[src/rtl/tt_adder_pkg.sv]
// Shared definitions for the 8-bit adder tile.
//   WIDTH     : operand/sum width, fixed by the Tiny Tapeout pinout
//   operand_t : one operand or sum word
package tt_adder_pkg;
  localparam int WIDTH = 8;
  typedef logic [WIDTH-1:0] operand_t;
endpackage

[src/rtl/adder8_rca.sv]
// WIDTH-bit ripple-carry adder built from a chain of full-adder cells.
// Purely combinational.
//   a, b : operands
//   cin  : carry into bit 0
//   sum  : a + b + cin, truncated to WIDTH bits
//   cout : carry out of the top bit
module adder8_rca
  import tt_adder_pkg::*;
(
  input  operand_t a,
  input  operand_t b,
  input  logic     cin,
  output operand_t sum,
  output logic     cout
);

  // w_c[i] is the carry into bit i; w_c[WIDTH] leaves the top cell.
  logic [WIDTH:0] w_c;

  assign w_c[0] = cin;

  for (genvar i = 0; i < WIDTH; i++) begin : g_fa
    assign sum[i]   = a[i] ^ b[i] ^ w_c[i];
    assign w_c[i+1] = (a[i] & b[i]) | (w_c[i] & (a[i] ^ b[i]));
  end

  assign cout = w_c[WIDTH];

endmodule

[src/rtl/tt_um_adder8.sv]
// Tiny Tapeout tile: registered 8-bit unsigned adder.
//   clk     : system clock, rising edge
//   rst_n   : synchronous reset, active HIGH despite the harness name
//   ena     : 1 = load new sum, 0 = hold
//   ui_in   : operand A
//   uio_in  : operand B (all uio pins are inputs)
//   uo_out  : registered (A+B) mod 256, one cycle latency
//   uio_out : tied 0
//   uio_oe  : tied 0, the tile never drives uio
module tt_um_adder8
  import tt_adder_pkg::*;
(
  input  logic             clk,
  input  logic             rst_n,
  input  logic             ena,
  input  logic [WIDTH-1:0] ui_in,
  input  logic [WIDTH-1:0] uio_in,
  output logic [WIDTH-1:0] uo_out,
  output logic [WIDTH-1:0] uio_out,
  output logic [WIDTH-1:0] uio_oe
);

  operand_t w_sum;
  logic     w_cout;

  operand_t r_sum_q;
  logic     r_carry_q;

  adder8_rca u_rca (
    .a    (ui_in),
    .b    (uio_in),
    .cin  (1'b0),
    .sum  (w_sum),
    .cout (w_cout)
  );

  // rst_n is active high here: the harness name is kept, the polarity is not.
  always_ff @(posedge clk) begin
    if (rst_n) begin
      r_sum_q   <= '0;
      r_carry_q <= 1'b0;
    end else if (ena) begin
      r_sum_q   <= w_sum;
      r_carry_q <= w_cout;
    end
  end

  // Carry is kept for simulation visibility only; it has no pin.
  logic w_unused_carry;
  assign w_unused_carry = r_carry_q;

  assign uo_out  = r_sum_q;
  assign uio_out = '0;
  assign uio_oe  = '0;

endmodule

[config.mk]
export PLATFORM = asap7
export DESIGN_NAME = tt_um_adder8
export DESIGN_NICKNAME = d
export VERILOG_FILES = /design/src/rtl/tt_adder_pkg.sv /design/src/rtl/adder8_rca.sv /design/src/rtl/tt_um_adder8.sv
export SDC_FILE = /design/constraint.sdc
export NUM_CORES = 1
export LEC_CHECK = 0
export ABC_AREA = 1
export BUFFER_PORTS_ARGS = -buffer_cell BUFx2_ASAP7_75t_R
export CORE_MARGIN = 1.5
export CORE_UTILIZATION = 42
export CORNER = TC
export CTS_CLUSTER_DIAMETER = 15
export CTS_CLUSTER_SIZE = 8
export DETAILED_ROUTE_END_ITERATION = 8
export PLACE_DENSITY_LB_ADDON = 0.15
export SLEW_MARGIN = 0
export SYNTH_ARGS = -nofsm -noshare
export SYNTH_HDL_FRONTEND = slang
export SYNTH_SLANG_ARGS = --single-unit
export TNS_END_PERCENT = 20
[constraint.sdc]
# times in ps, capacitances in fF
create_clock -name clk -period 490 [get_ports clk]
set_input_delay 122.5 -clock clk [delete_from_list [all_inputs] [get_ports clk]]
set_output_delay 122.5 -clock clk [all_outputs]
set_load 2 [all_outputs]
[asap7_excerpts/config.mk]
# From asap7/config.mk (excerpt)
# A value set with ?= is a default, which the design's own settings replace.
export DONT_USE_CELLS          = *x1p*_ASAP7* *xp*_ASAP7*
export DONT_USE_CELLS          += SDF* ICG*
export IO_PLACER_H             ?= M4
export IO_PLACER_V             ?= M5
export MIN_ROUTING_LAYER       ?= M2
export MIN_CLK_ROUTING_LAYER   ?= M4
export MAX_ROUTING_LAYER       ?= M7
[asap7_excerpts/tech.lef]
# From asap7/lef/asap7_tech_1x_201209.lef (excerpt)
LAYER M1
  TYPE ROUTING ;
  DIRECTION VERTICAL ;
  PITCH 0.036 ;
  WIDTH 0.018 ;
END M1
LAYER M2
  TYPE ROUTING ;
  DIRECTION HORIZONTAL ;
  WIDTH 0.018 ;
  PITCH 0.045 0.036 ;
END M2
LAYER M3
  TYPE ROUTING ;
  DIRECTION VERTICAL ;
  PITCH 0.036 ;
  WIDTH 0.018 ;
END M3
LAYER M4
  TYPE ROUTING ;
  DIRECTION HORIZONTAL ;
  PITCH 0.048 ;
  WIDTH 0.024 ;
END M4
LAYER M5
  TYPE ROUTING ;
  DIRECTION VERTICAL ;
  PITCH 0.048 ;
  WIDTH 0.024 ;
END M5
LAYER M6
  TYPE ROUTING ;
  DIRECTION HORIZONTAL ;
  PITCH 0.064 ;
  WIDTH 0.032 ;
END M6
LAYER M7
  TYPE ROUTING ;
  DIRECTION VERTICAL ;
  PITCH 0.064 ;
  WIDTH 0.032 ;
  TYPE ROUTING ;
  DIRECTION VERTICAL ;
END M7
# From asap7/lef/asap7sc7p5t_28_R_1x_220121a.lef (excerpt)
SITE asap7sc7p5t
  CLASS CORE ;
  SIZE 0.054 BY 0.270 ;
END asap7sc7p5t
[asap7_excerpts/setRC.tcl]
# From asap7/setRC.tcl (excerpt)
# kohm/um and fF/um, for estimates until the routed wires are extracted.
set_layer_rc -layer M2 -resistance 4.62311E-02 -capacitance 1.84542E-01
set_layer_rc -layer M3 -resistance 3.63251E-02 -capacitance 1.53955E-01
set_layer_rc -layer M4 -resistance 2.03083E-02 -capacitance 1.89434E-01
set_layer_rc -layer M5 -resistance 1.93005E-02 -capacitance 1.71593E-01
set_layer_rc -layer M6 -resistance 1.18619E-02 -capacitance 1.76146E-01
set_layer_rc -layer M7 -resistance 1.25311E-02 -capacitance 1.47030E-01
set_wire_rc -signal -resistance 3.23151E-02 -capacitance 1.73323E-01
set_wire_rc -clock -resistance 5.13971E-02 -capacitance 1.44549E-01
[asap7_excerpts/cells.lib]
/* Parts of the Liberty data used for synthesis and timing (excerpt, values as in the source). It
   holds, for a selection of cell families, the type with the most total area after synthesis of run
   1. Some cells of the worst setup path after synthesis of run 1 are included. Some of that path's
   arcs have their delay table, in full. Of an arc's conditions, only those that set its delay on
   the path are kept. Units and nominal conditions, the same in each file, are given once.
   Everything else is left out. */
/* asap7/lib/NLDM/asap7sc7p5t_INVBUF_RVT_TT_nldm_220122.lib.gz */
library (asap7sc7p5t_INVBUF_RVT_TT_nldm_211120) {
  delay_model : table_lookup;
  capacitive_load_unit (1,ff);
  leakage_power_unit : "1pW";
  time_unit : "1ps";
  voltage_unit : "1V";
  input_threshold_pct_fall : 50;
  input_threshold_pct_rise : 50;
  nom_temperature : 25;
  nom_voltage : 0.7;
  output_threshold_pct_fall : 50;
  output_threshold_pct_rise : 50;
  slew_lower_threshold_pct_fall : 10;
  slew_lower_threshold_pct_rise : 10;
  slew_upper_threshold_pct_fall : 90;
  slew_upper_threshold_pct_rise : 90;
  operating_conditions (PVT_0P7V_25C) {
    process : 1;
    temperature : 25;
    voltage : 0.7;
  }
  lu_table_template (delay_template_7x7_x1) {
    variable_1 : input_net_transition;
    variable_2 : total_output_net_capacitance;
  }
  cell (BUFx2_ASAP7_75t_R) {
    area : 0.0729;
    leakage_power () {
      value : 136.426;
    }
    pin (Y) {
      direction : output;
      function : "A";
    }
    pin (A) {
      direction : input;
      capacitance : 0.534279;
    }
  }
  cell (INVx1_ASAP7_75t_R) {
    area : 0.04374;
    pin (Y) {
      direction : output;
      function : "!A";
      timing () {
        related_pin : "A";
        timing_sense : negative_unate;
        timing_type : combinational;
        cell_fall (delay_template_7x7_x1) {
          index_1 ("5, 10, 20, 40, 80, 160, 320");
          index_2 ("0.72, 1.44, 2.88, 5.76, 11.52, 23.04, 46.08");
          values ( \
            "6.00518, 8.39622, 13.0781, 22.4237, 41.1426, 78.379, 153.031", \
            "7.71302, 10.1596, 14.8368, 24.1492, 42.761, 80.0613, 154.617", \
            "10.1061, 13.3743, 18.4017, 27.697, 46.399, 83.5346, 158.105", \
            "13.269, 17.8226, 24.5832, 35.049, 53.655, 90.7296, 165.181", \
            "17.3575, 23.7179, 33.1966, 47.1425, 68.0362, 105.158, 179.514", \
            "22.5185, 31.2389, 44.3655, 63.7283, 92.1292, 134.491, 208.906", \
            "28.6074, 40.4989, 58.5851, 85.3283, 124.678, 182.428, 267.697" \
          );
        }
      }
    }
    pin (A) {
      direction : input;
      capacitance : 0.619928;
    }
  }
}
/* asap7/lib/NLDM/asap7sc7p5t_SEQ_RVT_TT_nldm_220123.lib */
library (asap7sc7p5t_SEQ_RVT_TT_nldm_220123) {
  cell (DFFHQNx1_ASAP7_75t_R) {
    area : 0.2916;
    leakage_power () {
      value : 229.737;
    }
    pin (QN) {
      direction : output;
      function : "IQN";
    }
    pin (CLK) {
      direction : input;
      capacitance : 0.474736;
    }
    pin (D) {
      direction : input;
      capacitance : 0.558822;
    }
    ff (IQN,IQNN) {
      clocked_on : "CLK";
      next_state : "!D";
    }
  }
}
/* asap7/lib/NLDM/asap7sc7p5t_SIMPLE_RVT_TT_nldm_211120.lib.gz */
library (asap7sc7p5t_SIMPLE_RVT_TT_nldm_211120) {
  lu_table_template (delay_template_7x7_x1) {
    variable_1 : input_net_transition;
    variable_2 : total_output_net_capacitance;
  }
  cell (AND2x2_ASAP7_75t_R) {
    area : 0.08748;
    pin (Y) {
      direction : output;
      function : "(A * B)";
      timing () {
        related_pin : "A";
        timing_sense : positive_unate;
        timing_type : combinational;
        cell_fall (delay_template_7x7_x1) {
          index_1 ("5, 10, 20, 40, 80, 160, 320");
          index_2 ("1.44, 2.88, 5.76, 11.52, 23.04, 46.08, 92.16");
          values ( \
            "19.9919, 23.1239, 28.4419, 38.1415, 57.0317, 94.551, 169.473", \
            "21.725, 24.9537, 30.1952, 40.002, 58.8645, 96.4032, 171.287", \
            "25.4196, 28.5315, 33.8085, 43.554, 62.4467, 99.9708, 174.893", \
            "32.0602, 35.2617, 40.5906, 50.3558, 69.2527, 106.786, 181.715", \
            "42.0096, 45.4473, 51.0381, 60.9304, 79.8153, 117.313, 192.227", \
            "56.0245, 59.8294, 65.762, 75.786, 94.7709, 132.358, 207.182", \
            "75.3548, 79.7091, 86.2756, 96.7841, 115.751, 153.2, 228.1" \
          );
        }
      }
    }
    pin (A) {
      direction : input;
      capacitance : 0.483326;
    }
    pin (B) {
      direction : input;
      capacitance : 0.526322;
    }
  }
  cell (FAx1_ASAP7_75t_R) {
    area : 0.20412;
    leakage_power () {
      value : 212.189;
    }
    pin (CON) {
      direction : output;
      function : "(!A * !B) + (!A * !CI) + (!B * !CI)";
      timing () {
        related_pin : "CI";
        timing_sense : negative_unate;
        timing_type : combinational;
        when : "(A * !B)";
        cell_fall (delay_template_7x7_x1) {
          index_1 ("5, 10, 20, 40, 80, 160, 320");
          index_2 ("0.72, 1.44, 2.88, 5.76, 11.52, 23.04, 46.08");
          values ( \
            "14.1164, 18.3907, 26.7797, 43.4338, 76.6163, 142.876, 275.386", \
            "15.781, 20.0678, 28.4641, 45.1133, 78.242, 144.532, 277.067", \
            "18.8853, 23.1991, 31.6901, 48.2413, 81.5051, 147.708, 280.161", \
            "24.4416, 29.6789, 38.1638, 54.9147, 88.1026, 154.165, 286.558", \
            "31.9266, 38.7484, 50.0536, 68.5818, 101.608, 168.002, 300.428", \
            "41.321, 50.6733, 65.5858, 90.7151, 128.481, 194.464, 326.891", \
            "53.2781, 65.7191, 86.0098, 119.375, 171.071, 249.173, 382.006" \
          );
        }
      }
    }
    pin (SN) {
      direction : output;
      function : "(A * B * !CI) + (A * !B * CI) + (!A * B * CI) + (!A * !B * !CI)";
    }
    pin (A) {
      direction : input;
      capacitance : 1.82696;
    }
    pin (B) {
      direction : input;
      capacitance : 1.99671;
    }
    pin (CI) {
      direction : input;
      capacitance : 1.49446;
    }
  }
}
Word-level counts from Yosys, hierarchy flattened
Cells that the tools add are included.

operators by class
  bitwise operators = 34

operators by type and width
  cell       number
  1-bit XOR  15
  1-bit AND  13
  1-bit OR   6

storage, ports and cells
  flip-flop bits (word level) = 8
  bits of input ports = 19
  output and inout port bits = 24

Depth between registers and ports, before layout
Gate-level depths: netlist of run 1.

  word-level depth = 14
  mapped depth = 14

By module
Synthesis of run 1 repeated with hierarchy kept, for this count alone.

second synthesis, totals
  cell total of the unflattened synthesis = 84
  area total of the unflattened synthesis = 10.731 µm²

modules (own cells, without submodules)
  module        times used  cells each  area each (µm²)  sequential area each (µm²)
  tt_um_adder8  1           60          7.932            2.333
  adder8_rca    1           24          2.799            0.000

Least setup slack after synthesis of run 1
Ideal clock, no wire load.

  kind = in2reg
  start = input ui_in[0]
  end = register r_sum_q[7] (netlist: uo_out[7])
  library setup time = 20.6 ps
  arrival = 416.6 ps
  data required time = 469.4 ps
  path slack = 52.8 ps
  cell stages on the path = 14
  path through = AND2x2 -> FAx1 -> INVx1 -> FAx1 -> INVx1 -> FAx1 -> INVx1 -> FAx1 -> INVx1 -> FAx1 -> FAx1 -> XOR2x2 -> NAND2x1 -> AOI21x1

between the ends
  word-level cells in the longest chain between the ends = 14

RTL lines
  element                  RTL line            text
  from (decl)              tt_um_adder8.sv:16  input logic [WIDTH-1:0] ui_in,
  1-bit AND (2 in series)  adder8_rca.sv:24    assign w_c[i+1] = (a[i] & b[i]) | (w_c[i] & (a[i] ^ b[i]));
  1-bit OR                 adder8_rca.sv:24
  1-bit AND                adder8_rca.sv:24
  1-bit OR                 adder8_rca.sv:24
  1-bit AND                adder8_rca.sv:24
  1-bit OR                 adder8_rca.sv:24
  1-bit AND                adder8_rca.sv:24
  1-bit OR                 adder8_rca.sv:24
  1-bit AND                adder8_rca.sv:24
  1-bit OR                 adder8_rca.sv:24
  1-bit AND                adder8_rca.sv:24
  1-bit OR                 adder8_rca.sv:24
  1-bit XOR                adder8_rca.sv:23    assign sum[i] = a[i] ^ b[i] ^ w_c[i];
  to (signal assigned)     tt_um_adder8.sv:43  r_sum_q <= w_sum;
  to (decl)                tt_um_adder8.sv:26  operand_t r_sum_q;

No other way between the ends.
A chain may end at the register's enable or synchronous reset.

Final worst setup path of run 1
Same ends and word-level chain as after synthesis.

Cells and area after synthesis of run 1, for the excerpt's cell types
cells by type
  library cell     number  area of all instances (µm²)
  DFFHQNx1         8       2.333
  FAx1             6       1.225
  BUFx2            16      1.166
  INVx1            16      0.700
  AND2x2           1       0.087
  other types (9)  24      2.654
  all cells        71      8.165

Worst setup path after synthesis of run 1, arc by arc
Ideal clock, no wire load.

start of the path
  kind = in2reg
  arrival at the input port = 122.5 ps

arc by arc
  library cell  arc      transitions  input slew (ps)  fanout  load capacitance (fF)  arc delay (ps)
  AND2x2        A->Y     fall->fall   0.0              1       1.49                   18.4
  FAx1          CI->CON  fall->rise   10.2             1       0.62                   19.3
  INVx1         A->Y     rise->fall   32.8             1       1.49                   16.5
  FAx1          CI->CON  fall->rise   18.0             1       0.62                   21.7
  INVx1         A->Y     rise->fall   34.0             1       1.49                   16.7
  FAx1          CI->CON  fall->rise   18.2             1       0.62                   21.7
  INVx1         A->Y     rise->fall   34.0             1       1.49                   16.7
  FAx1          CI->CON  fall->rise   18.3             1       0.62                   21.7
  INVx1         A->Y     rise->fall   34.0             1       1.49                   16.7
  FAx1          CI->CON  fall->rise   18.3             1       1.49                   28.9
  FAx1          CI->CON  rise->fall   46.5             2       1.89                   34.0
  XOR2x2        A->Y     fall->rise   42.6             1       0.99                   41.5
  NAND2x1       B->Y     rise->fall   11.5             1       1.11                   9.7
  AOI21x1       A1->Y    fall->rise   11.4             1       0.56                   10.6

at the end point
  arrival = 416.6 ps
  data required time = 469.4 ps
  path slack = 52.8 ps

==> results.yml, run 1 <==
routing:
  drt_iter0_drc: 13
  wl_m2_um: 49
  wl_m4_um: 26
  viasPerCell: 4.39
  route.detailed.drc: 0
  drtAntennaViolNets: 0
  wire_per_inst_um: 1.27
  vias: 562
  first_pass_iters: 2
  wl_m3_um: 58
  finalWirelength_um: 163
critical_path:
  setup.worst_path.end_class: "flop"
  required_ps: 515
  worstPathMaxFanout: 2
  cp-start-kind: "input pin"
  criticalPathCategory: "input pin to flop"
  slowest_stage: "XOR2x2"
  critPathTopFamily: "adder cells"
  cp.arrival_ps: 447
  worst_path_most_repeated_cell: "FAx1"
  critPathMaxStageDelay_ps: 42
  cp.depth: 15
  critical_path.n_buffers_inverters: 5
  path_cells: "BUFx2 -> AND2x2 -> FAx1 -> INVx1 -> FAx1 -> INVx1 -> FAx1 -> INVx1 -> FAx1 -> INVx1 -> FAx1 -> FAx1 -> XOR2x2 -> NAND2x1 -> AOI21x1"
  r2r_cells: 3
sta:
  tns_ps: 0
  fmax_ghz: 2.37
  min_period_ps: 422
  rsz0062_at_grt: "no"
  setup_viol: 0
  slew_headroom_pct: 79.9
  holdWs_ps: 66.3
  slew_viol_final: 0
  final-hold-violation-count: 0
  worst_pin_slew_ps: 64.2
  finalCritPeriodShare_pct: 86.2
  fin_worst_skew_ps: 0
job:
  cap_violations: 0
clock_network:
  cts_buffers: 3
  cts_sinks: 8
  cts-root-buf: "BUFx2"
  cts_max_level: 1
  cts_tree: "built"
  clkLatencyLatePin_ps: 37
  cts_buffer_depth: 2
  cts_resized: 0
  ctsHoldBuffers: 0
  cts_setup_buffers: 0
  clkTransAtPathRegs_ps: 15
finish:
  final_cell_mix: "29 x BUFx2, 16 x INVx1, 16 x TIELOx1"
  layout_commonest_cell: "BUFx2"
  syn2layout_area_growth_pct: 28.6
  stdcell_count: 128
  layout-drive-gt1-share_pct: 36.7
  largest_register_ffs: 8
  antenna_cells: 0
  nFillCells: 118
  nets: 125
grt:
  grt.total_usage_pct: 4.02
  grt_pass1_wl_um: 262
  busiest_layer: "M2"
  use_m4_pct: 3.35
  use_m3_pct: 6.19
  gr-total-overflow: 0
  grt_max_degree: 10
  use_m2_pct: 6.76
  grt_pass1_vias: 640
power:
  swShare_pct: 33.1
  p_leak_nw: 6.66
  pwr-share-seq_pct: 40.9
  p_per_area_nw_per_um2: 5260
  irDropWorstVdd_mv: 1.04
  total_power_w: 0.0000552
  p_switching_w: 0.0000183
  power.internal_w: 0.0000369
  pwr-share-clk_pct: 23.2
  comb_power_share_pct: 35.9
placement:
  port_buffers: 26
  dp.cells: 125
  gp_congestion: 0.496
  hpwl_um: 150
synth:
  ys_seq_area_share_pct: 28.6
  syn_avg_cell_area_um2: 0.115
  ys_types: 14
  yosys_warnings: 1
  synth.cell_area_um2: 8.17
  synth_cells: 71
  ys_ff_latch: 8
floorplanning:
  num_rows: 15
  core-area_um2: 17.7
  fp.dieH_um: 7.41
  boundaryPins: 43
  die_area_um2: 54.9
  start_util_pct: 46.1
  die-width_um: 7.41
worst_hold_path:
  hp-class: "flop to flop"
  whs_path_depth: 2
status:
  outcome: "completed"
## metal layers
metal,share of wire [%],up-vias
M7,0,-
M2,30,263
M3,36,51
M5,17,0
M1,-,221
M4,16,27
M6,0,0
## path summary, 6_finish.rpt
path              from  slack, ps   endpoint
min          uo_out[2]         66  uo_out[2]
max reg2reg  uo_out[6]        375  uo_out[6]
max           ui_in[0]         68  uo_out[7]
min reg2reg  uo_out[2]         66  uo_out[2]
## kinds of logic (layout without fill, tap and decap cells)
family                   count (synthesis)  count (layout)  share of synthesized area, %
buffers and inverters                   34              46                          26.4
adder cells (fa/ha/maj)                  6               6                          15.0
XOR/XNOR                                 3               3                          5.89
other                                    1              16                         0.536
AND/OR/NAND/NOR                          2               2                          2.14
flip-flops                               8               8                          28.6
AO/OA/AOI/OAI                           17              17                          21.4
## cells in the mapped netlist (all sizes together)
cell type  number  area [um^2]
XNOR2           2        0.321
FA              6         1.22
XOR2            1        0.160
DFFHQN          8         2.33
TIELO           1       0.0437
INV            17        0.846
AND2            1       0.0875
BUF            17         1.31
AO21            7        0.612
AOI21           8        0.933
NAND2           1       0.0875
OA21            2        0.204
## worst register-to-register path: cells and delay by family (launching register included)
| family | cells | stage delay, ps |
|---|---|---|
| compound gates | 2 | 44 |
| buf+inv | 1 | 13 |
| flops | 1 | 49 |
## per-stage QoR
stage	area [um^2]	worst slack, ps	util, %
floorplan	8.82	52.8	-
global placement	10.3	21.2	58.0
detailed placement	10.3	19.2	58.0
CTS	10.5	64.0	59.3
global route	10.5	49.8	59.3
finish	10.5	67.8	59.3
## power groups by stage
stage	clock, W	sequential [W]	combinational [W]
2_1_floorplan	0	0.0000230	0.0000161
3_3_place_gp	0	0.0000231	0.0000198
3_5_place_dp	0	0.0000232	0.0000199
4_1_cts	0.0000130	0.0000226	0.0000199
5_1_grt	0.0000137	0.0000227	0.0000211
6_report	0.0000128	0.0000226	0.0000198
## final cells by class
cell class	instances	area, um^2	share of cell area [%]
multi-input cells	28	3.63	34.6
flip-flops and latches	8	2.33	22.2
repair buffers	26	1.90	18.1
well taps	30	0.875	8.33
inverters	17	0.846	8.06
tie cells	16	0.700	6.67
clock buffers	3	0.219	2.08
No activity file was read; power rests on OpenSTA's default activity.
==> inputs of run 2 (changes only) <==
--- a/config.mk
+++ b/config.mk
@@ -14,5 +14,5 @@
 export CTS_CLUSTER_SIZE = 8
 export DETAILED_ROUTE_END_ITERATION = 8
-export PLACE_DENSITY_LB_ADDON = 0.15
+export PLACE_DENSITY = 0.79
 export SLEW_MARGIN = 0
 export SYNTH_ARGS = -nofsm -noshare
==> constraint.sdc (replaced) <==
# times in ps, capacitances in fF
create_clock -name clk -period 490 [get_ports clk]
set_input_delay 122.5 -clock clk [delete_from_list [all_inputs] [get_ports clk]]
set_output_delay 122.5 -clock clk [all_outputs]
set_load 0.5 [all_outputs]
==> results.yml, run 2 (synthesis gave the netlist of run 1 again) <==
sta:
  slew_viol_final: 0
  setup_viol: 0
  holdWs_ps: 66.4
  tns_ps: 0
  final-hold-violation-count: 0
  fin_worst_skew_ps: 0
  fmax_ghz: 2.33
  slew_headroom_pct: 80.2
  finalCritPeriodShare_pct: 87.5
  min_period_ps: 429
  worst_pin_slew_ps: 63.5
  rsz0062_at_grt: "no"
routing:
  viasPerCell: 4.41
  drtAntennaViolNets: 0
  wire_per_inst_um: 1.27
  vias: 564
  finalWirelength_um: 162
  route.detailed.drc: 0
  wl_m3_um: 66
  wl_m2_um: 47
  first_pass_iters: 3
  drt_iter0_drc: 23
  wl_m4_um: 29
clock_network:
  clkTransAtPathRegs_ps: 15
  cts_buffers: 3
  cts_buffer_depth: 2
  cts-root-buf: "BUFx2"
  cts_sinks: 8
  cts_resized: 0
  cts_setup_buffers: 0
  cts_max_level: 1
  clkLatencyLatePin_ps: 37
  ctsHoldBuffers: 0
  cts_tree: "built"
finish:
  layout_commonest_cell: "BUFx2"
  antenna_cells: 0
  nets: 125
  layout-drive-gt1-share_pct: 36.7
  final_cell_mix: "29 x BUFx2, 16 x INVx1, 16 x TIELOx1"
  nFillCells: 107
  syn2layout_area_growth_pct: 28.6
  post-route-util_pct: 59.3
  largest_register_ffs: 8
floorplanning:
  die-width_um: 7.41
  core-area_um2: 17.7
  num_rows: 15
  boundaryPins: 43
  fp.dieH_um: 7.41
  die_area_um2: 54.9
  start_util_pct: 46.1
critical_path:
  path_cells: "BUFx2 -> AND2x2 -> FAx1 -> INVx1 -> FAx1 -> INVx1 -> FAx1 -> INVx1 -> FAx1 -> INVx1 -> FAx1 -> FAx1 -> XOR2x2 -> NAND2x1 -> AOI21x1"
  r2r_cells: 3
  cp-start-kind: "input pin"
  regToRegStartpoint: "uo_out[6]"
  slowest_stage: "XOR2x2"
  critPathMaxStageDelay_ps: 42
  setup.worst_path.end_class: "flop"
  cp.arrival_ps: 453
  rr_endpoint: "uo_out[6]"
  regToRegSetupSlack_ps: 375
  worst_path_most_repeated_cell: "FAx1"
  required_ps: 514
  criticalPathCategory: "input pin to flop"
  worstPathMaxFanout: 2
power:
  p_leak_nw: 6.66
  total_power_w: 0.0000527
  irDropWorstVdd_mv: 1.57
  p_per_area_nw_per_um2: 5020
worst_hold_path:
  min_from: "uo_out[0]"
  hp-class: "flop to flop"
  whs_endpoint: "uo_out[0]"
  whs_path_depth: 2
grt:
  grt_max_degree: 10
  grt.total_usage_pct: 3.97
  grt_pass1_vias: 656
  gr-total-overflow: 0
  busiest_layer: "M3"
  use_m3_pct: 6.92
  use_m2_pct: 6.20
  grt_pass1_wl_um: 259
  use_m4_pct: 4.38
status:
  outcome: "completed"
placement:
  hpwl_um: 154
  port_buffers: 26
  gp_congestion: 0.502
job:
  cap_violations: 0
## run 2: cell counts in the layout (fill, tap and decap cells not counted)
No cell type changed its count.
## run 2: through the flow
step	cell area, um^2	setup WS, ps	instances
floorplan	8.82	52.8	86
global placement	10.3	20.7	125
detailed placement	10.3	14.0	125
CTS	10.5	57.9	128
global route	10.5	40.9	128
finish	10.5	61.3	128
## run 2: worst max path at each step
stage | start | end | slack (ps) | cells past startpoint
2_1_floorplan | ui_in[0] | uo_out[7] | 53 | 14
3_3_place_gp | ui_in[0] | uo_out[7] | 21 | 15
3_5_place_dp | ui_in[0] | uo_out[7] | 14 | 15
4_1_cts | ui_in[0] | uo_out[7] | 58 | 15
5_1_grt | ui_in[0] | uo_out[7] | 41 | 15
6_report | ui_in[0] | uo_out[7] | 61 | 15
## run 2: cell type report
type	count	area (um^2)	share of cell area, %
clock buffer	3	0.219	2.08
inverter	17	0.846	8.06
multi-input combinational	28	3.63	34.6
sequential	8	2.33	22.2
tap	30	0.875	8.33
tie	16	0.700	6.67
timing repair buffer	26	1.90	18.1
## run 2: power by group
part | switching, W | internal [W] | leakage (nW) | total, W
clock | 0.00000634 | 0.00000626 | 0.205 | 0.0000126
combinational | 0.00000861 | 0.00000894 | 4.63 | 0.0000176
sequential | 0.000000891 | 0.0000217 | 1.82 | 0.0000226
total | 0.0000158 | 0.0000369 | 6.66 | 0.0000527
## run 2: metal layers
layer  part of all wire, %  up-vias
M6                       0        0
M5                      12        0
M4                      18       20
M2                      29      272
M7                       0        -
M1                       -      221
M3                      41       51
## run 2: critical path, delay by kind of cell
family	cells	cell delay, ps
XOR/XNOR	1	42
adder cells (fa/ha/maj)	6	157
AND/OR/NAND/NOR	2	32
AO/OA/AOI/OAI	1	11
buffers and inverters	5	87
==> inputs of run 3 (changes only) <==
Settings changed: CORE_MARGIN 1.5 to 1, CORE_UTILIZATION 42 to 45, PLACE_DENSITY 0.79 to 0.84, RECOVER_POWER set to 25.
Clock period 490 ps to 550 ps, I/O delays scaled along.
==> results.yml, run 3 (synthesis gave the netlist of run 1 again) <==
status:
  outcome: "completed"
finish:
  nFillCells: 102
  multi_input_area_um2: 3.63
  nets: 125
  antenna_cells: 0
  post-route-util_pct: 60.9
  syn2layout_area_growth_pct: 27.3
  layout-drive-gt1-share_pct: 35.7
  layout_commonest_cell: "BUFx2"
  largest_register_ffs: 8
  final_cell_mix: "29 x BUFx2, 17 x INVx1, 16 x TIELOx1"
  stdcell_count: 128
  seq_area_um2: 2.33
grt:
  grt_max_degree: 10
  use_m4_pct: 4.63
  use_m2_pct: 7.43
  grt_pass1_vias: 637
  use_m3_pct: 8.78
  grt.total_usage_pct: 5.02
  gr-total-overflow: 0
  busiest_layer: "M3"
  grt_pass1_wl_um: 231
critical_path:
  cp-start-kind: "input pin"
  critPathMaxStageDelay_ps: 42
  required_ps: 575
  slowest_stage: "XOR2x2"
  criticalPathCategory: "input pin to flop"
  path_cells: "BUFx2 -> AND2x2 -> FAx1 -> INVx1 -> FAx1 -> INVx1 -> FAx1 -> INVx1 -> FAx1 -> INVx1 -> FAx1 -> FAx1 -> XOR2x2 -> NAND2x1 -> AOI21x1"
  cp.arrival_ps: 463
  worstPathMaxFanout: 2
  setup.worst_path.end_class: "flop"
  worst_path_most_repeated_cell: "FAx1"
routing:
  drt_iter0_drc: 4
  viasPerCell: 4.50
  drtAntennaViolNets: 0
  vias: 576
  finalWirelength_um: 145
  wire_per_inst_um: 1.13
  first_pass_iters: 2
  route.detailed.drc: 0
sta:
  slew_viol_final: 0
  setup_ws_ps: 112
  min_period_ps: 438
  setup_viol: 0
  tns_ps: 0
  final-hold-violation-count: 0
  rsz0062_at_grt: "no"
  fin_worst_skew_ps: 0
  finalCritPeriodShare_pct: 79.6
  slew_headroom_pct: 80.0
  worst_pin_slew_ps: 63.9
  fmax_ghz: 2.28
power:
  total_power_w: 0.0000469
  irDropWorstVdd_mv: 1.18
  p_per_area_nw_per_um2: 4510
  p_leak_nw: 6.48
clock_network:
  clkTransAtPathRegs_ps: 15
  cts_buffers: 3
  cts_tree: "built"
  cts-root-buf: "BUFx2"
  cts_max_level: 1
  cts_setup_buffers: 0
  cts_sinks: 8
  cts_resized: 0
  ctsHoldBuffers: 0
  cts_buffer_depth: 2
  clkLatencyLatePin_ps: 37
floorplanning:
  num_rows: 15
  core-area_um2: 17.1
  start_util_pct: 47.9
  die-width_um: 6.26
  die_area_um2: 39.2
  fp.dieH_um: 6.26
  boundaryPins: 43
placement:
  gp_congestion: 0.472
  hpwl_um: 134
  dp.cells: 125
  port_buffers: 26
  pre_cts_ws_ps: 62.9
job:
  cap_violations: 0
worst_hold_path:
  hp-class: "flop to flop"
## run 3: worst paths after layout
check,cells after the start,slack (ps),from,endpoint
max,15,112,ui_in[0],uo_out[7]
min,2,66,uo_out[4],uo_out[4]
max reg2reg,3,435,uo_out[6],uo_out[6]
min reg2reg,2,66,uo_out[4],uo_out[4]
## run 3: cell type report
| type | instances | area share, % |
|---|---|---|
| Sequential cell | 8 | 22.4 |
| Multi-Input combinational cell | 28 | 34.9 |
| Tap cell | 30 | 8.42 |
| Timing Repair Buffer | 26 | 18.2 |
| Tie cell | 16 | 6.73 |
| Inverter | 17 | 7.15 |
| Clock buffer | 3 | 2.10 |
## run 3: layer usage
metal  vias to the layer above  part of all wire [%]  routed length, um
M4                          25                    16                 23
M6                           0                     0                  0
M3                          56                    40                 58
M7                           -                     0                  0
M5                           0                    16                 23
M2                         274                    28                 40
M1                         221                     -                  -
## run 3: power by group
part	internal, W	leakage (nW)	total (W)	switching (W)
logic	0.00000789	4.46	0.0000154	0.00000754
registers	0.0000193	1.82	0.0000201	0.000000782
clock network	0.00000559	0.205	0.0000114	0.00000580
## run 3: per-stage QoR
| stage | hold WS (ps) | area, um^2 |
|---|---|---|
| 3_3_place_gp | 65.6 | 10.3 |
| 4_1_cts | 66.5 | 10.5 |
| 6_report | 66.4 | 10.4 |
| 3_5_place_dp | 66.1 | 10.3 |
| 5_1_grt | 68.0 | 10.4 |
| 2_1_floorplan | 64.3 | 8.82 |
## run 3: critical path, delay by kind of cell
kind                       cells  cell delay (ps)
adders and majority gates      6              153
and+or+nand+nor                2               32
AOI/OAI and AO/OA              1               11
buffers and inverters          5               86
xor gates and xnor gates       1               42
